### src/rtl/bf_sdf_stage_ctrl.sv
// ---------------------------------------------------------------------------
// bf_sdf_stage_ctrl
//   Sequencing controller for one radix-2 single-delay-feedback butterfly
//   stage. From the stage input valid it generates the demux/mux steering,
//   the trivial-twiddle (-j) enable and the output qualification. Input and
//   output phases are tracked independently so consecutive frames overlap
//   without bubbles.
//
//   Ports:
//     clk, rstn    stage clock, asynchronous active-low reset
//     valid_in     input sample valid (contiguous FRAME_LEN cycles per frame)
//     in_sel       demux select for this cycle's sample (0 delay, 1 compute)
//     out_sel      output mux select (0 add result, 1 saved sub result)
//     fac_en       apply -j rotation to the current output sample
//     o_en         stage output valid
//     out_idx      index of the current output sample (0 when o_en=0)
//     busy         input phase running or output phase not idle
//     frame_done   pulse with the last output sample of a frame
//     err_gap      pulse the cycle after valid_in dropped mid-frame
//
//   Optional build macro BFC_FRAME_CNT_EN adds:
//     frame_cnt    16-bit wrapping count of frame_done pulses
//     gap_cnt      8-bit saturating count of err_gap pulses
//
//   Every output is a flop. Controls are computed the cycle before the
//   sample they steer; index 0 needs no look-ahead because the idle value
//   of every select is already 0.
// ---------------------------------------------------------------------------
module bf_sdf_stage_ctrl #(
    parameter int FRAME_LEN  = 32,
    parameter int DELAY      = 2,
    parameter int FAC_PERIOD = 4,
    parameter int FAC_PHASE  = 1,
    parameter int CNT_W      = 7
) (
    input  logic             clk,
    input  logic             rstn,
    input  logic             valid_in,
    output logic             in_sel,
    output logic             out_sel,
    output logic             fac_en,
    output logic             o_en,
    output logic [CNT_W-1:0] out_idx,
    output logic             busy,
    output logic             frame_done,
    output logic             err_gap
`ifdef BFC_FRAME_CNT_EN
    ,
    output logic [15:0]      frame_cnt,
    output logic [7:0]       gap_cnt
`endif
);

    typedef enum logic {I_IDLE, I_RUN} istate_t;
    typedef enum logic [1:0] {O_IDLE, O_RUN, O_FLUSH} ostate_t;

    localparam logic [CNT_W-1:0] LAST_IDX   = CNT_W'(FRAME_LEN - 1);
    localparam logic [CNT_W-1:0] FLUSH_IDX  = CNT_W'(FRAME_LEN - DELAY);
    localparam logic [CNT_W-1:0] LAUNCH_IDX = CNT_W'(DELAY - 1);
    localparam logic [CNT_W-1:0] DIV        = CNT_W'(DELAY);
    localparam logic [CNT_W-1:0] FAC_P      = CNT_W'(FAC_PERIOD);
    localparam logic [CNT_W-1:0] FAC_PH     = CNT_W'(FAC_PHASE);
    localparam logic [CNT_W-1:0] ONE        = CNT_W'(1);

    istate_t          istate_q, istate_d;
    ostate_t          ostate_q, ostate_d;
    logic [CNT_W-1:0] in_cnt_q, in_cnt_d;
    logic [CNT_W-1:0] out_cnt_q, out_cnt_d;
    logic             in_sel_q, in_sel_d;
    logic             out_sel_q, out_sel_d;
    logic             fac_en_q, fac_en_d;
    logic             o_en_q, o_en_d;
    logic             busy_q, busy_d;
    logic             frame_done_q, frame_done_d;
    logic             err_gap_q, err_gap_d;

    logic             accept, gap, launch, o_run;
    logic [CNT_W-1:0] k, k_nxt, j_nxt;

    always_comb begin
        istate_d     = istate_q;
        in_cnt_d     = in_cnt_q;
        in_sel_d     = 1'b0;
        ostate_d     = O_IDLE;
        out_cnt_d    = '0;
        o_en_d       = 1'b0;
        out_sel_d    = 1'b0;
        fac_en_d     = 1'b0;
        frame_done_d = 1'b0;
        err_gap_d    = 1'b0;
        busy_d       = 1'b0;
        accept       = 1'b0;
        gap          = 1'b0;
        launch       = 1'b0;
        o_run        = 1'b0;
        k            = '0;
        j_nxt        = '0;

        // k is the index of the sample present this cycle
        case (istate_q)
            I_IDLE: accept = valid_in;
            I_RUN: begin
                accept = valid_in;
                gap    = !valid_in;
                k      = in_cnt_q;
            end
            default: ;
        endcase
        k_nxt = k + ONE;

        if (accept) begin
            if (k == LAST_IDX) begin
                istate_d = I_IDLE;
                in_cnt_d = '0;
            end else begin
                istate_d = I_RUN;
                in_cnt_d = k_nxt;
                in_sel_d = ((k_nxt / DIV) & ONE) != '0;
            end
        end

        // Output sample 0 lines up with input sample DELAY, so it is
        // scheduled while input sample DELAY-1 is being accepted. A new
        // launch can only coincide with the last output of the prior frame.
        launch = accept && (k == LAUNCH_IDX);
        if (launch) begin
            o_run = 1'b1;
            j_nxt = '0;
        end else if (ostate_q != O_IDLE && out_cnt_q != LAST_IDX) begin
            o_run = 1'b1;
            j_nxt = out_cnt_q + ONE;
        end

        // A mid-frame drop kills both phases, including a previous frame
        // still flushing underneath.
        if (gap) begin
            istate_d  = I_IDLE;
            in_cnt_d  = '0;
            o_run     = 1'b0;
            err_gap_d = 1'b1;
        end

        if (o_run) begin
            ostate_d     = (j_nxt >= FLUSH_IDX) ? O_FLUSH : O_RUN;
            out_cnt_d    = j_nxt;
            o_en_d       = 1'b1;
            out_sel_d    = ((j_nxt / DIV) & ONE) != '0;
            fac_en_d     = (j_nxt % FAC_P) == FAC_PH;
            frame_done_d = (j_nxt == LAST_IDX);
        end

        busy_d = (istate_d == I_RUN) || o_run;
    end

    always_ff @(posedge clk or negedge rstn) begin
        if (!rstn) begin
            istate_q     <= I_IDLE;
            ostate_q     <= O_IDLE;
            in_cnt_q     <= '0;
            out_cnt_q    <= '0;
            in_sel_q     <= 1'b0;
            out_sel_q    <= 1'b0;
            fac_en_q     <= 1'b0;
            o_en_q       <= 1'b0;
            busy_q       <= 1'b0;
            frame_done_q <= 1'b0;
            err_gap_q    <= 1'b0;
        end else begin
            istate_q     <= istate_d;
            ostate_q     <= ostate_d;
            in_cnt_q     <= in_cnt_d;
            out_cnt_q    <= out_cnt_d;
            in_sel_q     <= in_sel_d;
            out_sel_q    <= out_sel_d;
            fac_en_q     <= fac_en_d;
            o_en_q       <= o_en_d;
            busy_q       <= busy_d;
            frame_done_q <= frame_done_d;
            err_gap_q    <= err_gap_d;
        end
    end

    assign in_sel     = in_sel_q;
    assign out_sel    = out_sel_q;
    assign fac_en     = fac_en_q;
    assign o_en       = o_en_q;
    assign out_idx    = out_cnt_q;
    assign busy       = busy_q;
    assign frame_done = frame_done_q;
    assign err_gap    = err_gap_q;

`ifdef BFC_FRAME_CNT_EN
    logic [15:0] frame_cnt_q, frame_cnt_d;
    logic [7:0]  gap_cnt_q, gap_cnt_d;

    always_comb begin
        frame_cnt_d = frame_cnt_q + {15'd0, frame_done_q};
        gap_cnt_d   = gap_cnt_q;
        if (err_gap_q && gap_cnt_q != 8'hFF) begin
            gap_cnt_d = gap_cnt_q + 8'd1;
        end
    end

    always_ff @(posedge clk or negedge rstn) begin
        if (!rstn) begin
            frame_cnt_q <= '0;
            gap_cnt_q   <= '0;
        end else begin
            frame_cnt_q <= frame_cnt_d;
            gap_cnt_q   <= gap_cnt_d;
        end
    end

    assign frame_cnt = frame_cnt_q;
    assign gap_cnt   = gap_cnt_q;
`endif

endmodule

### config.mk
export PLATFORM = ihp-sg13g2
export DESIGN_NAME = bf_sdf_stage_ctrl
export DESIGN_NICKNAME = d
export VERILOG_FILES = /design/src/rtl/bf_sdf_stage_ctrl.sv
export SDC_FILE = /design/constraint.sdc
export NUM_CORES = 1
export LEC_CHECK = 0
export BUFFER_PORTS_ARGS = -buffer_cell sg13g2_buf_2
export CAP_MARGIN = 30
export CORE_MARGIN = 25
export CORE_UTILIZATION = 50
export DETAILED_ROUTE_END_ITERATION = 8
export GPL_TIMING_DRIVEN = 0
export MAX_ROUTING_LAYER = Metal4
export PLACE_DENSITY = 0.82
export RECOVER_POWER = 50
export SLEW_MARGIN = 0
export SYNTH_ARGS = -nofsm -noshare
export SYNTH_HDL_FRONTEND = slang
export SYNTH_SLANG_ARGS = --single-unit
export TNS_END_PERCENT = 5
### constraint.sdc
create_clock -name clk -period 1 [get_ports clk]
set_clock_uncertainty 0.05 [all_clocks]
set_input_delay 0.15 -clock clk [delete_from_list [all_inputs] [get_ports clk]]
set_output_delay 0.15 -clock clk [all_outputs]
set_load 0.01 [all_outputs]
==> results of run 1 <==
-- through the flow --
stage	hold slack, ns	instance area (um2)
2_1_floorplan	0.174	2000
3_3_place_gp	0.244	2150
3_5_place_dp	0.247	2180
4_1_cts	0.106	2280
5_1_grt	0.111	2300
6_report	0.126	2300
-- how the worst max path moves through the flow --
stage	from	to	slack [ns]	cells after the start
2_1_floorplan	out_sel	frame_done	0.008	6
4_1_cts	in_cnt_q[3]	ostate_q[0]	-0.04	5
6_report	in_cnt_q[3]	ostate_q[0]	-0.04	5
5_1_grt	in_cnt_q[3]	ostate_q[0]	-0.10	5
3_3_place_gp	istate_q	out_idx[3]	-0.07	5
3_5_place_dp	istate_q	out_idx[2]	-0.08	5
-- flip-flops by register name, indices dropped and copies added (netlist names) --
name        count
busy            1
err_gap         1
fac_en          1
frame_done      1
in_cnt_q        7
in_sel          1
istate_q        1
o_en            1
ostate_q        2
out_idx         6
out_sel         1
-- placed cells by master (no fill, tap or decap) --
master    count
nor2_1        9
and3_1        2
or3_1         1
a21o_1        1
nor3_1        1
o21ai_1       8
buf_8         2
and2_1        2
nor4_1        2
nor4_2        1
xor2_1        7
nor2b_2       1
nor3_2        2
and4_2        1
inv_1         3
dfrbpq_1     13
xnor2_1       3
or2_1         2
nand2_2       1
buf_2        23
buf_1        12
a221oi_1      1
nand2b_1      3
or4_1         2
nand2_1      11
dfrbpq_2     10
nand4_1       3
nand3_1       8
nor2_2        2
a21oi_1       2
-- report_power, final --
part | internal, mW | total, mW | switching, mW
logic | 0.0625 | 0.143 | 0.0807
clock network | 0.125 | 0.317 | 0.192
registers | 1.29 | 1.32 | 0.0214
total | 1.48 | 1.78 | 0.294
-- cell type report --
| type | instances | area share |
|---|---|---|
| Clock buffer | 7 | 0.0261 |
| Multi-Input combinational cell | 76 | 0.345 |
| Timing Repair Buffer | 26 | 0.0957 |
| Clock inverter | 1 | 0.00237 |
| Sequential cell | 23 | 0.499 |
| Inverter | 2 | 0.00474 |
| Buffer | 4 | 0.0277 |
-- cells by family after synthesis --
family          Yosys count
compound gates           12
xor+xnor                 10
buf+inv                   6
flops                    23
simple gates             54
-- repair_timing --
item                                    4_1_cts  5_1_grt
setup buffers                                 5        1
gates resized for setup                       3        3
endpoints found under the setup margin       14       16
hold buffers                                  0        0
pin swaps                                     4        3
-- critical path, cell delays in order (launching register included) --
cell      delay [ns]
dfrbpq_2        0.20
or4_1           0.21
nor4_2          0.16
buf_1           0.12
nor3_1          0.04
a221oi_1        0.12
-- layer usage --
layer / vias to the layer above / wire [um] / global-route usage / part of all wire
Metal1: 445 / - / - / -
Metal2: 371 / 1810 / 0.102 / 0.57
Metal3: 20 / 1270 / 0.0509 / 0.40
Metal4: 0 / 76 / 0.00113 / 0.024
Metal5: - / 0 / - / 0
==> impl_metrics.py, run 1 <==
metrics = {
    "run_status": {
        "status": "finished with violations",
        "failed_checks": "setup timing",
    },
    "power": {
        "ir_drop_uv": 6640,
        "powerDensity_nw_per_um2": 774,
        "p_leak_nw": 107,
        "finalPower_mw": 1.78,
    },
    "logic_synthesis": {
        "synth_top_area_cell": "dfrbpq_1",
        "syn_area_um2": 1980,
        "syn_avg_cell_area_um2": 18.9,
        "synthXorXnorAreaFrac": 0.0732,
        "synth_comb_area_leader": "simple AND/OR/NAND/NOR gates",
        "yosys_most_used_dff": "dfrbpq_1",
        "netlist.area_leader.share": 0.568,
        "synth_cell_types": 30,
        "ys_top_cells_by_area": "dfrbpq_1 57%, xor2_1 5.1%, nand2_1 4.0%",
        "yosysMostFrequentCell": "dfrbpq_1",
        "yosys_warnings": 1,
        "synth-compound-area-share": 0.0595,
        "synth.top_cells.by_count": "23 x dfrbpq_1, 11 x nand2_1, 9 x nor2_1",
        "synthSimpleGateAreaFrac": 0.266,
        "syn_inst": 105,
        "yosysSeqAreaShare": 0.568,
        "muxShareOfSynthArea": 0,
        "synth_seq_cells": 23,
        "syn_nets": 108,
    },
    "layout": {
        "final_cells": 139,
        "multi_input_area_um2": 791,
        "drive_gt1_frac": 0.309,
        "utilization": 0.608,
        "nets": 141,
        "regArea_um2": 1140,
        "syn_to_final_growth_pct": 15.7,
        "fillers": 188,
        "num_antenna_cells": 0,
    },
    "die": {
        "dieArea_um2": 12800,
        "nWellTaps": 0,
        "rows": 16,
        "ios": 17,
        "die_x_um": 113,
        "die_h_um": 113,
        "core_um2": 3770,
        "start_util": 0.525,
    },
    "place": {
        "pre_cts_slack_ns": -0.0832,
        "dp_cells": 125,
        "place_congestion": 0.604,
        "portBuffers": 16,
        "hpwl_um": 2250,
    },
    "setup_path": {
        "cp_data_required_time_ns": 1.01,
        "r2r-start": "in_cnt_q[3]",
        "r2r_setup_slack_ns": -0.04,
        "reg2reg_to": "ostate_q[0]",
        "worstPathMaxFanout": 3,
        "cp_data_arrival_time_ns": 1.05,
        "worst_r2r_path_depth": 5,
        "cp-end-kind": "flop",
        "critical_path_class": "flop to flop",
        "critPathLaunchType": "flop",
    },
    "clocking": {
        "htree_levels": 2,
        "cts_inserted_buffers": 5,
        "clock_sinks": 23,
        "cts.reportedPaths.clkPinSlew_ns": 0.08,
        "insertion_delay_ns": 0.20,
        "cts.path.max_buffers": 2,
        "cts_root_buffer": "buf_2",
        "cts_tree": "built",
    },
    "drt": {
        "final_antenna_net_count": 0,
        "via_per_inst": 6.01,
        "drt_pre_antenna_iters": 4,
        "drt-total-wl_um": 3150,
        "wl_per_cell_um": 22.7,
        "drc": 0,
        "drt_iter0_markers": 71,
        "vias": 836,
    },
    "flow_run": {
        "cap_violations": 0,
    },
    "timing": {
        "drv_fanout": 0,
        "final_max_slew_viol_count": 0,
        "fin_crit_sh": 1.04,
        "fmax_mhz": 966,
        "setup_ws_ns": -0.0350,
        "tightest_slew_ns": 0.230,
        "setup_viol": 13,
        "timing.slew.headroom": 0.908,
        "rsz0062_at_grt": "true",
        "fin_crit_ns": 1.04,
        "fin_setup_tns_ns": -0.264,
        "hold_viol_final": 0,
    },
    "global_route": {
        "track_usage": 0.0512,
        "grt_pass1_vias": 812,
        "antenna_found_initial": 0,
        "grt_pass1_wl_um": 5100,
        "grt_max_degree": 9,
        "grt-ovfl-total": 0,
    },
    "hold_path": {
        "hold_path_startpoint": "valid_in",
        "hold_depth": 2,
        "hold_class": "input port to flop",
        "min_to": "err_gap",
    },
}
(Power assumes the default switching activity.)
==> inputs of run 2 (changes only) <==
CORE_AREA = 25 25 88 91   (was not set)
CORE_MARGIN = not set   (was 25)
CORE_UTILIZATION = not set   (was 50)
CTS_BUF_LIST = sg13g2_buf_8   (was not set)
DIE_AREA = 0 0 113 116   (was not set)
PLACE_DENSITY = 0.83   (was 0.82)
==> impl_metrics.py, run 2 (same netlist as run 1, synthesis figures left out) <==
metrics = {
    "timing": {
        "setup_ws_ns": -0.0128,
        "timing.slew.headroom": 0.900,
        "fin_crit_ns": 1.01,
        "setup_viol": 1,
        "tightest_slew_ns": 0.250,
        "final_max_slew_viol_count": 0,
        "drv_fanout": 0,
        "fin_setup_tns_ns": -0.0128,
        "hold_viol_final": 0,
        "fin_crit_sh": 1.01,
        "fmax_mhz": 987,
        "rsz0062_at_grt": "true",
    },
    "clocking": {
        "cts_root_buffer": "buf_8",
        "htree_levels": 2,
        "cts.path.max_buffers": 2,
        "cts_inserted_buffers": 5,
        "clock_sinks": 23,
        "insertion_delay_ns": 0.14,
        "cts_tree": "built",
        "cts.reportedPaths.clkPinSlew_ns": 0.03,
    },
    "power": {
        "powerDensity_nw_per_um2": 860,
        "switching_share": 0.163,
        "finalPower_mw": 2.09,
        "p_switching_uw": 341,
        "clock_power_share": 0.291,
        "comb_power_share": 0.073,
        "ir_drop_uv": 7960,
        "p_leak_nw": 115,
        "intPower_mw": 1.75,
        "seqPwrFrac": 0.635,
    },
    "flow_run": {
        "cap_violations": 0,
    },
    "die": {
        "rows": 17,
        "nWellTaps": 0,
        "die_x_um": 113,
        "core_um2": 4010,
        "die_h_um": 116,
        "dieArea_um2": 13100,
        "start_util": 0.495,
        "ios": 17,
    },
    "global_route": {
        "track_usage": 0.0517,
        "grt-ovfl-total": 0,
        "grt_pass1_wl_um": 5340,
        "grt_max_degree": 9,
        "grt_pass1_vias": 855,
        "antenna_found_initial": 0,
    },
    "setup_path": {
        "critical_path_class": "flop to flop",
        "cp_data_arrival_time_ns": 0.97,
        "critPathLaunchType": "flop",
        "cp-end-kind": "flop",
        "cp_data_required_time_ns": 0.96,
        "worstPathMaxFanout": 8,
    },
    "drt": {
        "vias": 836,
        "drt-total-wl_um": 3440,
        "drt_iter0_markers": 35,
        "wl_per_cell_um": 24.0,
        "drc": 0,
        "via_per_inst": 5.85,
        "drt_pre_antenna_iters": 4,
        "final_antenna_net_count": 0,
    },
    "layout": {
        "syn_to_final_growth_pct": 22.8,
        "nets": 145,
        "drive_gt1_frac": 0.357,
        "final_cells": 143,
        "utilization": 0.607,
        "largest-register": "in_cnt_q",
        "largest_register_ffs": 7,
        "layout_common_cells": "18 x buf_2, 13 x buf_1, 12 x dfrbpq_2",
        "mostFrequentLayoutCell": "buf_2",
        "num_antenna_cells": 0,
    },
    "place": {
        "portBuffers": 16,
        "place_congestion": 0.627,
        "hpwl_um": 2350,
        "dp_cells": 125,
        "pre_cts_slack_ns": -0.106,
    },
    "hold_path": {
        "hold_class": "input port to flop",
    },
    "run_status": {
        "failed_checks": "setup timing",
        "status": "finished with violations",
    },
}
[run 2: final timing paths]
| kind | slack, ns | depth (start not counted) | startpoint | endpoint |
|---|---|---|---|---|
| max in group asynchronous | 0.29 | 3 | rstn | busy |
| min in group asynchronous | 0.30 | 2 | rstn | out_idx[4] |
| min reg2reg | 0.28 | 2 | in_cnt_q[6] | in_cnt_q[6] |
| min | 0.17 | 2 | valid_in | err_gap |
| max reg2reg | -0.01 | 5 | out_idx[5] | fac_en |
| max | -0.01 | 5 | out_idx[5] | fac_en |
[run 2: worst max-delay path, cell delays in order, from the launching register on]
cell and delay [ns]:
dfrbpq_1 0.24, nor2_1 0.11, and3_1 0.12, or4_1 0.18
buf_8 0.10, nor3_2 0.09
[run 2: routing by layer]
layer,vias to the layer above,wire length [um],GRT usage,share of wire
Metal1,455,-,-,-
Metal3,13,1380,0.0538,0.40
Metal2,368,1980,0.101,0.58
Metal4,0,76,0,0.022
Metal5,-,0,-,0
[run 2: cell type report]
class                           count  area [um2]
Fill cell                         203        1570
Sequential cell                    23        1150
Multi-Input combinational cell     76         813
Timing Repair Buffer               30         250
Clock buffer                        5         118
Buffer                              4        78.0
Clock inverter                      3        16.3
Inverter                            2        10.9
[run 2: metrics by stage]
step | hold slack (ns) | cell area, um2
after floorplan | 0.174 | 2000
after global placement | 0.244 | 2150
after detailed placement | 0.250 | 2180
after CTS | 0.172 | 2400
after global routing | 0.185 | 2430
final | 0.174 | 2430
[run 2: what timing repair did]
action / in CTS / in global routing
hold endpoints to repair: 0 / 0
pin swaps: 8 / 5
hold buffers: 0 / 0
setup endpoints to repair: 12 / 16
gates resized for setup: 8 / 6
setup buffers: 9 / 1
[run 2: power groups by stage]
stage	combinational, mW	clock (mW)	sequential [mW]
2_1_floorplan	0.0713	0	1.34
3_3_place_gp	0.128	0	1.34
3_5_place_dp	0.135	0	1.34
4_1_cts	0.154	0.619	1.33
5_1_grt	0.170	0.658	1.33
6_report	0.154	0.610	1.33
